==> src/rtl/wb_stage_pkg.sv <==
// Shared widths and FSM state encoding for the writeback stage.
package wb_stage_pkg;
    localparam int DW    = 32;
    localparam int AW    = 5;
    localparam int NREGS = 32;

    typedef enum logic {
        INIT = 1'b0,
        RUN  = 1'b1
    } wb_state_t;
endpackage

==> src/rtl/wb_mux.sv <==
// Writeback data select plus register-0 write suppression (combinational).
module wb_mux #(
    parameter int DW = wb_stage_pkg::DW,
    parameter int AW = wb_stage_pkg::AW
) (
    input  logic          mwreg,
    input  logic          mm2reg,
    input  logic [AW-1:0] mrn,
    input  logic [DW-1:0] malu,
    input  logic [DW-1:0] mmo,
    output logic          we,
    output logic [DW-1:0] data
);
    assign we   = mwreg && (mrn != '0);
    assign data = mm2reg ? mmo : malu;
endmodule

==> src/rtl/wb_stage.sv <==
// Writeback stage: clears the register file after reset, then registers
// MEM-stage results onto the register-file write port and counts retirements.
module wb_stage #(
    parameter int DW    = wb_stage_pkg::DW,
    parameter int AW    = wb_stage_pkg::AW,
    parameter int NREGS = wb_stage_pkg::NREGS
) (
    input  logic          clk,
    input  logic          clrn,
    input  logic          mvalid,
    input  logic          mwreg,
    input  logic          mm2reg,
    input  logic [AW-1:0] mrn,
    input  logic [DW-1:0] malu,
    input  logic [DW-1:0] mmo,
    output logic          wb_ready,
    output logic          wreg,
    output logic [AW-1:0] wn,
    output logic [DW-1:0] wdata,
    output logic          init_done,
    output logic [31:0]   retired
);
    import wb_stage_pkg::*;

    wb_state_t     state;
    logic [AW-1:0] index;
    logic          mux_we;
    logic [DW-1:0] mux_data;

    wb_mux #(.DW(DW), .AW(AW)) u_mux (
        .mwreg  (mwreg),
        .mm2reg (mm2reg),
        .mrn    (mrn),
        .malu   (malu),
        .mmo    (mmo),
        .we     (mux_we),
        .data   (mux_data)
    );

    assign wb_ready  = (state == RUN);
    assign init_done = (state == RUN);

    always_ff @(posedge clk or negedge clrn) begin
        if (!clrn) begin
            state   <= INIT;
            index   <= AW'(1);
            wreg    <= 1'b0;
            wn      <= '0;
            wdata   <= '0;
            retired <= '0;
        end else begin
            case (state)
                INIT: begin
                    // Register 0 is hardwired, so the sweep covers 1..NREGS-1.
                    wreg  <= 1'b1;
                    wn    <= index;
                    wdata <= '0;
                    index <= index + AW'(1);
                    if (index == AW'(NREGS - 1))
                        state <= RUN;
                end
                RUN: begin
                    if (mvalid) begin
                        wreg    <= mux_we;
                        wn      <= mrn;
                        wdata   <= mux_data;
                        retired <= retired + 32'd1;
                    end else begin
                        wreg <= 1'b0;
                    end
                end
                default: state <= INIT;
            endcase
        end
    end
endmodule

==> config.mk <==
export PLATFORM = asap7
export DESIGN_NAME = wb_stage
export DESIGN_NICKNAME = d
export VERILOG_FILES = /design/src/rtl/wb_stage_pkg.sv /design/src/rtl/wb_mux.sv /design/src/rtl/wb_stage.sv
export SDC_FILE = /design/constraint.sdc
export NUM_CORES = 1
export LEC_CHECK = 0
export ABC_AREA = 1
export CORE_MARGIN = 1.5
export CORE_UTILIZATION = 45
export CORNER = BC
export CTS_CLUSTER_DIAMETER = 40
export DETAILED_ROUTE_END_ITERATION = 16
export DONT_BUFFER_PORTS = 1
export PLACE_DENSITY = 0.62
export SYNTH_ARGS = -nofsm -noshare
export SYNTH_HDL_FRONTEND = slang
export SYNTH_HIERARCHICAL = 1
export SYNTH_MINIMUM_KEEP_SIZE = 0
export SYNTH_SLANG_ARGS = --single-unit
export TNS_END_PERCENT = 20
==> constraint.sdc <==
# times in ps, capacitances in fF
create_clock -name clk -period 470 [get_ports clk]
set_input_delay 47 -clock clk [delete_from_list [all_inputs] [get_ports clk]]
set_output_delay 47 -clock clk [all_outputs]
set_load 5 [all_outputs]
## After elaboration in Yosys (flattened, before gate mapping)

Index checks and enable logic that the tools add are counted.

- Add/subtract/negate cells: 2
- Bitwise gates (word level): 1
- Muxes and demuxes: 9
- Equal/unequal tests: 2
- Reduce and logical (&&, ||, !) cells: 3

Operator list:

| cell | count |
|---|---|
| 2-to-1 mux 32 bit | 2 |
| one-hot mux 32 bit (2 select lines) | 1 |
| adder 32 x 1 -> 32 bit (second input constant) | 1 |
| one-hot mux 5 bit (2 select lines) | 1 |
| adder 5 x 1 -> 5 bit (second input constant) | 1 |
| equality test 5 bit (second input constant) | 1 |
| 2-to-1 mux 5 bit | 1 |
| nonzero test 5 bit | 1 |
| 2-to-1 mux 1 bit | 3 |
| != test 2 bit (second input constant) | 1 |
| one-hot mux 1 bit (2 select lines) | 1 |
| AND reduction 2 bit | 1 |
| logical AND 1 bit | 1 |
| inverter 1 bit | 1 |

- Output and inout port bits: 72
- Bits in registers: 76

## Depth between registers and ports, before layout

Gate-level depths: netlist (run 1).

- Word-level depth: 4
- Depth in mapped cells: 8
- Depth with buffers taken out: 8

## Cells and area by module

Netlist (run 1), hierarchy kept.

Modules (own cells, without submodules):

| module | instances | sequential area each (um^2) | cells each | area an instance (um^2) |
|---|---|---|---|---|
| wb_stage | 1 | 28.810 | 379 | 57.110 |
| wb_mux | 1 | 0.000 | 75 | 7.290 |

## Worst setup path after synthesis (run 1)

Ideal clock, no wire load.

- Kind: register to register
- From: register retired[4]
- To: register retired[22]
- Arrival: 168.5 ps
- Clock period less this slack: 183.2 ps
- Stages on the path, launching flop included: 7
- Library setup time: 14.7 ps
- Path slack: 286.8 ps
- Cell sequence: DFFASRHQNx1 NOR2x1 NAND2x1 NOR2x1 NAND2x2 NOR2x2 XOR2x2

- Word-level cells in the longest chain between the ends: 1

Ends and longest elaborated chain:

| element | RTL line | text |
|---|---|---|
| start, declared | wb_stage.sv:21 | `output logic [31:0] retired` |
| start signal, assigned | wb_stage.sv:67 | `retired <= retired + 32'd1;` |
| adder 32 x 1 -> 32 bit | wb_stage.sv:67 |  |

Every way passes these cells.
A chain may end at the register's enable or synchronous reset.

## Worst setup path after layout (run 1)

- From: register state, in the netlist init_done
- To: register retired[10]

- Word-level cells in the longest chain between the ends: 1

Ends and longest elaborated chain:

| element | RTL line | text |
|---|---|---|
| start, declared | wb_stage.sv:25 | `wb_state_t state;` |
| start signal, assigned | wb_stage.sv:45 | `state <= INIT;` |
| start signal, assigned | wb_stage.sv:60 | `state <= RUN;` |
| start signal, assigned | wb_stage.sv:72 | `default: state <= INIT;` |
| AND reduction 2 bit (no source line) | - |  |

Every way passes these cells.

==> results.txt, run 1 <==
outcome - finished, violations left
failing checks - negative hold slack
most common library cell in the layout ignoring fill and taps - INVx1
post-synthesis adder-cell area fraction - 0
Combinational Power Share - 0.295
first-pass GRT wire length - 1990 µm
Slew Viols, Final - 0
share of the synthesized area in the top cell type - 0.447
synth unique cells - 28
die height - 15.0 µm
CP max FO - 46
worst slew pin tran - 149 ps
VDD IR-drop max - 2070 µV
Layout Skew - 2.69 ps
unrepaired setup endpoints after global routing - no
largest family of logic cells by synthesized area - simple AND/OR/NAND/NOR gates
R2R Setup Slk - 200 ps
fin crit share - 0.575
Ports - 146
min cycle time layout - 270 ps
number of DRC markers in iteration 0 - 97
compound-gate portion of the synthesized area - 0.150
Setup crit end kind - flop
Psw - 0.000220 W
Tot GR Track Use - 0.0698
max frequency - 3700 MHz
Slew headroom - 0.534
cell accounting for the most synthesized area - DFFASRHQNx1
Int Pwr - 0.000378 W
Fin. Hold Viols - 1
Worst Reg-to-Reg Cells - 5
most frequent cells in the layout - INVx1, DFFASRHQNx1, TIEHIx1
Core ar. - 139 µm²
crit path DAT - 304 ps
worst hold path class - input port to async pin
fin nets - 604
final estimated routing congestion in global placement - 0.545
via count - 3,919
Syn Std Cell Area - 64.4 µm²
synthesis warning total - 33
switch share - 0.368
post-synthesis sequential area ratio - 0.447
DRT Pass-1 Iters - 3
Final setup viols - 0
total grt overflow - 0
root buffer cell - BUFx4
CTS clk-pin slew, worst paths - 16 ps
CP required - 504 ps
Worst R2R End - retired[10]$_DFFE_PN0P_
sequential share of power - 0.408
XOR/XNOR share of the synthesized area - 0.0697
max cap viols - 0
synth top area cells - DFFASRHQNx1, AO22x1, NOR2x1, XOR2x2, INVx1
Final Core Density - 0.513
DR vias/cell - 6.32
Initial Util - 0.465
synthesized flop and latch total - 76
die width - 15.0 µm
Avg Cell Area, Syn - 0.142 µm²
CP Launch Point - init_done$_DFF_PN0_
post-CTS setup buffer count - 0
drt total wl - 1260 µm
CP Launch Type - flop
CTS buffer count - 9
DR DRC count - 0
Post-Route Setup TNS - 0 ps
post-synthesis cell count - 454
clk buf depth - 2
P_leak - 31.9 nW
Clock power frac - 0.297
Antenna diodes - 0
Num Clock Sinks - 76
Pwr Density - 8410 mW/mm²
Clk Latency, worst-skew pair - 47 ps
pin count of the biggest net entering global routing - 77
H-tree levels - 3
CTS tree - done
reg2reg start - init_done$_DFF_PN0_
critical path type - flop to flop
final hold slack - -0.819 ps
share of post-route cells with drive strength above 1 - 0.247
Final HPWL DP - 1010 µm
row count - 43
routed len/inst - 2.03 µm
vias in the first global route - 3,733
Port Buffers - 0
Die Footprint - 224 µm²
Simple-Gate Fraction of Synth Area - 0.245
area grow syn2layout - 10.3%
antenna-violating nets left - 0
==> how the worst max path moves through the flow <==
stage | to | slack, ps | cells past startpoint
2_1_floorplan | retired[22]$_DFFE_PN0P_ | 287 | 6
3_3_place_gp | retired[19]$_DFFE_PN0P_ | 217 | 6
3_5_place_dp | retired[10]$_DFFE_PN0P_ | 214 | 5
4_1_cts | retired[16]$_DFFE_PN0P_ | 211 | 5
5_1_grt | retired[16]$_DFFE_PN0P_ | 192 | 5
6_report | retired[10]$_DFFE_PN0P_ | 200 | 5
==> cell type report <==
cell class | instances | area [µm²]
Fill cell | 749 | 67.5
Clock buffer | 15 | 1.88
Inverter | 91 | 4.05
Multi-Input combinational cell | 271 | 30.0
Timing Repair Buffer | 5 | 0.467
Tie cell | 76 | 3.32
Tap cell | 86 | 2.51
Sequential cell | 76 | 28.8
==> flip-flops by register name, summed over array words and instances (netlist names) <==
signal / flops
retired: 32
index: 5
init_done: 1
wdata: 32
wreg: 1
wn: 5
==> through the flow <==
step                cells  setup slack (ps)  power [W]  area [µm²]
CTS                   620               211   0.000603        71.0
detailed placement    600               214   0.000421        68.7
global placement      600               217   0.000421        68.7
floorplan             529               287   0.000410        67.7
global route          620               192   0.000619        71.0
finish                620               200   0.000597        71.0
==> timing repair <==
action,CTS,global route
endpoints found under the hold margin,80,0
hold buffers,5,0
endpoints found under the setup margin,0,0
==> cell usage after synthesis <==
| library cell | count |
|---|---|
| AO21x2 | 30 |
| INVx5 | 1 |
| NOR2x2 | 7 |
| NAND2x2 | 3 |
| NAND3x1 | 8 |
| BUFx4f | 3 |
| XNOR2x2 | 1 |
| NAND3x2 | 2 |
| AO21x1 | 8 |
| DFFASRHQNx1 | 76 |
| AND2x2 | 39 |
| BUFx6f | 4 |
| AO221x1 | 2 |
| BUFx2 | 8 |
| AND3x1 | 6 |
| NAND2x1 | 36 |
| AND4x1 | 2 |
| OA21x2 | 1 |
| INVx1 | 89 |
| AO22x1 | 35 |
| TIEHIx1 | 1 |
| NOR3x1 | 4 |
| NOR2x1 | 51 |
| OR3x1 | 1 |
| INVx2 | 1 |
| AOI21x1 | 6 |
| OAI21x1 | 2 |
| XOR2x2 | 27 |
==> power groups by stage <==
stage	combinational [W]	clock [W]	sequential (W)
6_report	0.000176	0.000178	0.000244
5_1_grt	0.000185	0.000188	0.000245
3_3_place_gp	0.000173	0	0.000248
3_5_place_dp	0.000173	0	0.000249
4_1_cts	0.000179	0.000180	0.000244
2_1_floorplan	0.000163	0	0.000247
==> cells by family (layout without fill, tap and decap cells) <==
family                    Yosys count  in the layout
other                               1             76
xor gates and xnor gates           28             28
and+or+nand+nor                   159            159
AOI/OAI and AO/OA                  84             84
buffers and inverters             106            111
DFF                                76             76
==> critical path, cell delays in order, from the launching register on <==
cell and delay [ps]:
DFFASRHQNx1 72, NOR2x2 60, NAND3x2 36, NOR2x2 23
NAND2x1 16, XOR2x2 26
==> per-layer routing <==
layer  routed length (µm)  vias up  global-route usage
M7                      0        -                   0
M6                      0        0                   0
M5                     80        0              0.0325
M4                    151       85              0.0395
M3                    569      256               0.129
M2                    458     2099               0.145
M1                      -     1479                   -
Power figures use the tool's default switching activity.
==> run 2: changes to the inputs <==
--- a/config.mk
+++ b/config.mk
@@ -12,7 +12,7 @@
 export CTS_CLUSTER_DIAMETER = 40
 export DETAILED_ROUTE_END_ITERATION = 16
 export DONT_BUFFER_PORTS = 1
-export PLACE_DENSITY = 0.62
+export PLACE_DENSITY = 0.64
 export SYNTH_ARGS = -nofsm -noshare
 export SYNTH_HDL_FRONTEND = slang
 export SYNTH_HIERARCHICAL = 1
==> constraint.sdc (replaced) <==
# times in ps, capacitances in fF
create_clock -name clk -period 225 [get_ports clk]
set_input_delay 22.5 -clock clk [delete_from_list [all_inputs] [get_ports clk]]
set_output_delay 22.5 -clock clk [all_outputs]
set_load 5 [all_outputs]
==> results.txt, run 2 (same netlist as run 1, synthesis figures left out) <==
first-pass GRT wire length - 2120 µm (was 1990 µm)
VDD IR-drop max - 5550 µV (was 2070 µV)
Final setup viols - 0 (unchanged)
Clk Latency, worst-skew pair - 47 ps (about the same)
Top Registers - retired x32, wdata x32 (unchanged)
Worst path slowest cell - DFFASRHQNx1 (unchanged)
pin count of the biggest net entering global routing - 52 (was 77)
row count - 43 (unchanged)
DRT Pass-1 Iters - 4 (was 3)
most frequent cells in the layout - INVx1, BUFx2, DFFASRHQNx1, TIEHIx1, NOR2x1 (was INVx1, DFFASRHQNx1, TIEHIx1)
Post-Route Setup TNS - 0 ps (unchanged)
Worst Reg-to-Reg Cells - 6 (was 5)
DP Worst Slack - 29.9 ps (was 214 ps)
DR vias/cell - 6.17 (was 6.32)
Tot GR Track Use - 0.0740 (was 0.0698)
final hold slack - 4.27 ps (was -0.819 ps)
post-CTS setup buffer count - 0 (unchanged)
worst-path cell chain - NOR2x1 -> NAND2x1 -> NOR2x1 -> NAND2x2 -> NOR2x2 -> XOR2x2 (was NOR2x2 -> NAND3x2 -> NOR2x2 -> NAND2x1 -> XOR2x2)
drt total wl - 1360 µm (was 1260 µm)
routed len/inst - 1.93 µm (was 2.03 µm)
fin cells - 707 (was 620)
fin crit share - 0.877 (was 0.575)
final estimated routing congestion in global placement - 0.541 (was 0.545)
most common library cell in the layout ignoring fill and taps - INVx1 (unchanged)
Pwr Density - 17,400 mW/mm² (was 8410 mW/mm²)
unrepaired setup endpoints after global routing - no (unchanged)
fin nets - 690 (was 604)
area grow syn2layout - 20.7% (was 10.3%)
Fin. Hold Viols - 0 (was 1)
reg2reg start - retired[4]$_DFFE_PN0P_ (was init_done$_DFF_PN0_)
Port Buffers - 0 (unchanged)
via count - 4,365 (was 3,919)
root buffer cell - BUFx4 (unchanged)
critical path type - flop to flop (unchanged)
DR DRC count - 0 (unchanged)
Ports - 146 (unchanged)
worst slew pin tran - 99.2 ps (was 149 ps)
CP dominant cell by count - NOR2x1 (was NOR2x2)
die height - 15.0 µm (unchanged)
Final WS setup - 27.6 ps (was 200 ps)
Setup crit end kind - flop (unchanged)
vias in the first global route - 4,289 (was 3,733)
max cap viols - 0 (unchanged)
total grt overflow - 0 (unchanged)
dpl cells - 607 (was 600)
P_leak - 36.3 nW (was 31.9 nW)
antenna-violating nets left - 0 (unchanged)
Slew headroom - 0.690 (was 0.534)
Final HPWL DP - 1010 µm (about the same)
Initial Util - 0.465 (unchanged)
Final Core Density - 0.561 (was 0.513)
CP max stage delay - 58 ps (was 72 ps)
Worst R2R End - retired[22]$_DFFE_PN0P_ (was retired[10]$_DFFE_PN0P_)
clk buf depth - 2 (unchanged)
share of post-route cells with drive strength above 1 - 0.353 (was 0.247)
Num Clock Sinks - 76 (unchanged)
CP max FO - 5 (was 46)
Core ar. - 139 µm² (unchanged)
CTS clk-pin slew, worst paths - 17 ps (was 16 ps)
Slew Viols, Final - 0 (unchanged)
Layout Skew - 2.48 ps (was 2.69 ps)
worst hold path class - input port to async pin (unchanged)
number of DRC markers in iteration 0 - 62 (was 97)
R2R Setup Slk - 28 ps (was 200 ps)
H-tree levels - 3 (unchanged)
CTS tree - done (unchanged)
outcome - completed (was finished, violations left)
Antenna diodes - 0 (unchanged)
max frequency - 5070 MHz (was 3700 MHz)
min cycle time layout - 197 ps (was 270 ps)
crit path DAT - 231 ps (was 304 ps)
CP Launch Type - flop (unchanged)
Die Footprint - 224 µm² (unchanged)
CTS buffer count - 9 (unchanged)
die width - 15.0 µm (unchanged)
CP required - 259 ps (was 504 ps)
## run 2: changes by cell type in the layout (fill, tap and decap cells not counted)
cell    delta
BUFx12     +3
BUFx2     +78
INVx3      +1
BUFx8      -2
BUFx3      +7
## run 2: power by group
group	internal (W)	total, W	switching [W]
clock	0.000252	0.000428	0.000176
sequential	0.000461	0.000509	0.0000476
combinational	0.000154	0.000415	0.000261
total	0.000867	0.00135	0.000485
## run 2: worst max-delay path: cells and delay by family (launching register included)
family | cells | cell delay (ps)
xor+xnor | 1 | 25
simple gates | 5 | 98
flops | 1 | 58
## run 2: area by class of cell
class / count / area [µm²]
clock buffers: 15 / 2.16
inverters: 91 / 4.05
clock inverters: 1 / 0.0729
tie cells: 76 / 3.32
fillers: 701 / 60.8
repair buffers: 91 / 6.84
flip-flops and latches: 76 / 28.8
multi-input cells: 271 / 30.0
well taps: 86 / 2.51
## run 2: how the worst max path moves through the flow
| stage | startpoint | endpoint | cells past startpoint |
|---|---|---|---|
| after floorplan | retired[4]$_DFFE_PN0P_ | retired[22]$_DFFE_PN0P_ | 6 |
| after global placement | retired[4]$_DFFE_PN0P_ | retired[22]$_DFFE_PN0P_ | 6 |
| after detailed placement | retired[4]$_DFFE_PN0P_ | retired[22]$_DFFE_PN0P_ | 6 |
| after CTS | retired[4]$_DFFE_PN0P_ | retired[22]$_DFFE_PN0P_ | 6 |
| after global routing | retired[4]$_DFFE_PN0P_ | retired[22]$_DFFE_PN0P_ | 6 |
| final | retired[4]$_DFFE_PN0P_ | retired[22]$_DFFE_PN0P_ | 6 |
## run 2: per-layer routing
layer	routed length (µm)	vias to the layer above	global-route usage
M7	0	-	0
M6	0	0	0
M5	85	0	0.0348
M4	173	88	0.0418
M3	632	299	0.146
M2	470	2325	0.142
M1	-	1653	-
## run 2: metrics by stage
stage | cell area, µm² | power [W]
2_1_floorplan | 67.7 | 0.000856
3_3_place_gp | 69.3 | 0.000884
3_5_place_dp | 69.3 | 0.000887
4_1_cts | 77.7 | 0.00136
5_1_grt | 77.7 | 0.00140
6_report | 77.7 | 0.00135
## run 2: what timing repair did
| item | in CTS | in global routing |
|---|---|---|
| hold buffers | 84 | 0 |
| hold endpoints to repair | 114 | 0 |
| setup endpoints to repair | 0 | 0 |
==> run 3: changes to the inputs <==
--- a/config.mk
+++ b/config.mk
@@ -5,7 +5,6 @@
 export SDC_FILE = /design/constraint.sdc
 export NUM_CORES = 1
 export LEC_CHECK = 0
-export ABC_AREA = 1
 export CORE_MARGIN = 1.5
 export CORE_UTILIZATION = 45
 export CORNER = BC
@@ -13,6 +12,8 @@
 export DETAILED_ROUTE_END_ITERATION = 16
 export DONT_BUFFER_PORTS = 1
 export PLACE_DENSITY = 0.64
+export RECOVER_POWER = 50
+export SLEW_MARGIN = 0
 export SYNTH_ARGS = -nofsm -noshare
 export SYNTH_HDL_FRONTEND = slang
 export SYNTH_HIERARCHICAL = 1
==> results.txt, run 3 <==
post-synthesis cell count - 408 (was 454)
unrepaired setup endpoints after global routing - no (unchanged)
Worst path slowest cell - DFFASRHQNx1 (unchanged)
vias in the first global route - 3,852 (was 4,289)
Post-Route Setup TNS - 0 ps (unchanged)
post-synthesis sequential area ratio - 0.483 (was 0.447)
Core ar. - 130 µm² (was 139 µm²)
Layout Skew - 2.78 ps (was 2.48 ps)
Final WS setup - 6.04 ps (was 27.6 ps)
Syn Std Cell Area - 59.6 µm² (was 64.4 µm²)
Simple-Gate Fraction of Synth Area - 0.191 (was 0.245)
crit path DAT - 253 ps (was 231 ps)
Ports - 146 (unchanged)
worst-path cell chain - OR4x1 -> OR5x1 -> BUFx3 -> OR3x1 -> OR4x1 -> XNOR2x2 (was NOR2x1 -> NAND2x1 -> NOR2x1 -> NAND2x2 -> NOR2x2 -> XOR2x2)
row count - 42 (was 43)
Final HPWL DP - 934 µm (was 1010 µm)
Tot GR Track Use - 0.0739 (was 0.0740)
number of DRC markers in iteration 0 - 77 (was 62)
fin nets - 605 (was 690)
DRT Pass-1 Iters - 4 (unchanged)
DP Area - 64.4 µm² (was 69.3 µm²)
most frequent cells in the layout - DFFASRHQNx1, TIEHIx1, INVx1 (was INVx1, BUFx2, DFFASRHQNx1, TIEHIx1, NOR2x1)
Num Clock Sinks - 76 (unchanged)
asr flop ratio synth - 1.00 (unchanged)
Setup crit end kind - flop (unchanged)
DP Worst Slack - 3.04 ps (was 29.9 ps)
CP required - 259 ps (about the same)
P_leak - 34.5 nW (was 36.3 nW)
Port Buffers - 0 (unchanged)
Slew headroom - 0.399 (was 0.690)
compound-gate portion of the synthesized area - 0.144 (was 0.150)
die width - 14.5 µm (was 15.0 µm)
fin cells - 620 (was 707)
dpl cells - 558 (was 607)
Combinational Power Share - 0.294 (was 0.307)
antenna-violating nets left - 0 (unchanged)
min cycle time layout - 219 ps (was 197 ps)
Psw - 0.000474 W (was 0.000485 W)
CP dominant cell by count - OR4x1 (was NOR2x1)
Avg Cell Area, Syn - 0.146 µm² (was 0.142 µm²)
Antenna diodes - 0 (unchanged)
CTS tree - done (unchanged)
max frequency - 4570 MHz (was 5070 MHz)
Pwr Density - 19,300 mW/mm² (was 17,400 mW/mm²)
Die Footprint - 210 µm² (was 224 µm²)
Int Pwr - 0.000878 W (was 0.000867 W)
routed len/inst - 2.06 µm (was 1.93 µm)
DR DRC count - 0 (unchanged)
die height - 14.5 µm (was 15.0 µm)
root buffer cell - BUFx4 (unchanged)
worst slew pin tran - 192 ps (was 99.2 ps)
fin crit share - 0.973 (was 0.877)
synthesis warning total - 33 (unchanged)
Top Registers - retired x32, wdata x32 (unchanged)
Final Core Density - 0.539 (was 0.561)
synth unique cells - 23 (was 28)
XOR/XNOR share of the synthesized area - 0.0949 (was 0.0697)
final estimated routing congestion in global placement - 0.527 (was 0.541)
CP max stage delay - 44 ps (was 58 ps)
post-synthesis adder-cell area fraction - 0 (unchanged)
largest family of logic cells by synthesized area - simple AND/OR/NAND/NOR gates (unchanged)
switch share - 0.350 (was 0.359)
Initial Util - 0.459 (was 0.465)
worst hold path class - input port to flop (was input port to async pin)
DR vias/cell - 6.53 (was 6.17)
first-pass GRT wire length - 1980 µm (was 2120 µm)
CP Launch Type - flop (unchanged)
CTS clk-pin slew, worst paths - 18 ps (was 17 ps)
Clock power frac - 0.305 (was 0.317)
pin count of the biggest net entering global routing - 62 (was 52)
top-count cell post-synth - DFFASRHQNx1 (was INVx1)
area grow syn2layout - 17.5% (was 20.7%)
cell accounting for the most synthesized area - DFFASRHQNx1 (unchanged)
share of post-route cells with drive strength above 1 - 0.405 (was 0.353)
R2R Setup Slk - 6 ps (was 28 ps)
top_reg_cell synth - DFFASRHQNx1 (unchanged)
post-route cell area - 70.0 µm² (was 77.7 µm²)
Final setup viols - 0 (unchanged)
critical path type - flop to flop (unchanged)
H-tree levels - 3 (unchanged)
VDD IR-drop max - 5410 µV (was 5550 µV)
Clk Latency, worst-skew pair - 48 ps (was 47 ps)
via count - 4,047 (was 4,365)
CTS buffer count - 9 (unchanged)
total grt overflow - 0 (unchanged)
synth top area cells - DFFASRHQNx1, XNOR2x2, OA211x2, NAND2x1, INVx1 (was DFFASRHQNx1, AO22x1, NOR2x1, XOR2x2, INVx1)
outcome - completed (unchanged)
worst hold stages - 3
Worst Reg-to-Reg Cells - 6 (unchanged)
Slew Viols, Final - 0 (unchanged)
sequential share of power - 0.401 (was 0.376)
CP max FO - 7 (was 5)
Synth top cells by count - DFFASRHQNx1, INVx1, NAND2x1, OA211x2, AND2x2 (was INVx1, DFFASRHQNx1, NOR2x1, AND2x2, NAND2x1)
max cap viols - 0 (unchanged)
share of the synthesized area in the top cell type - 0.483 (was 0.447)
Fin. Hold Viols - 0 (unchanged)
synthesized flop and latch total - 76 (unchanged)
drt total wl - 1280 µm (was 1360 µm)
clk buf depth - 2 (unchanged)
[run 3: worst max-delay path, delay by kind of cell, from the launching register on]
family,cells,cell delay [ps]
xor+xnor,1,21
buf+inv,1,23
flops,1,44
simple gates,4,117
[run 3: worst paths after layout]
path,endpoint,startpoint
max,retired[19]$_DFFE_PN0P_,retired[6]$_DFFE_PN0P_
min,wdata[8]$_DFFE_PN0P_,mvalid
max reg2reg,retired[19]$_DFFE_PN0P_,retired[6]$_DFFE_PN0P_
min reg2reg,wn[1]$_DFFE_PN0P_,index[1]$_DFFE_PN0N_
max in group asynchronous,wdata[6]$_DFFE_PN0P_,clrn
min in group asynchronous,retired[8]$_DFFE_PN0P_,clrn
[run 3: kinds of logic after synthesis]
family,count (synthesis)
compound gates,78
xor+xnor,35
buf+inv,94
flops,76
other cells,1
simple gates,124
[run 3: per-stage QoR]
stage	power [W]	hold WS, ps
after floorplan	0.000884	-3.29
after CTS	0.00136	0.910
after global placement	0.000918	9.14
after global routing	0.00140	0.322
final	0.00135	3.00
after detailed placement	0.000922	9.47
[run 3: final cells by class]
class	instances	area [µm²]
Tap cell	84	2.45
Timing Repair Buffer	58	4.49
Inverter	73	3.22
Clock inverter	3	0.277
Fill cell	680	59.8
Clock buffer	13	1.85
Multi-Input combinational cell	237	25.6
Sequential cell	76	28.8
Tie cell	76	3.32
[run 3: power by group through the flow]
stage          sequential [W]  combinational [W]  clock [W]
2_1_floorplan        0.000553           0.000331          0
5_1_grt              0.000546           0.000415   0.000434
4_1_cts              0.000541           0.000401   0.000419
6_report             0.000542           0.000398   0.000411
3_5_place_dp         0.000552           0.000370          0
3_3_place_gp         0.000551           0.000368          0
[run 3: metal layers]
layer / up-vias / wire (µm) / GRT usage
M1: 1490 / - / -
M2: 2152 / 458 / 0.152
M3: 325 / 567 / 0.138
M4: 80 / 177 / 0.0436
M5: 0 / 73 / 0.0324
M6: 0 / 0 / 0
M7: - / 0 / 0
[run 3: what timing repair did]
| item | in CTS | in global routing |
|---|---|---|
| hold buffers | 45 | 0 |
| hold endpoints to repair | 115 | 0 |
| pin swaps | 1 | 0 |
| setup buffers | 1 | 0 |
| setup endpoints to repair | 3 | 2 |
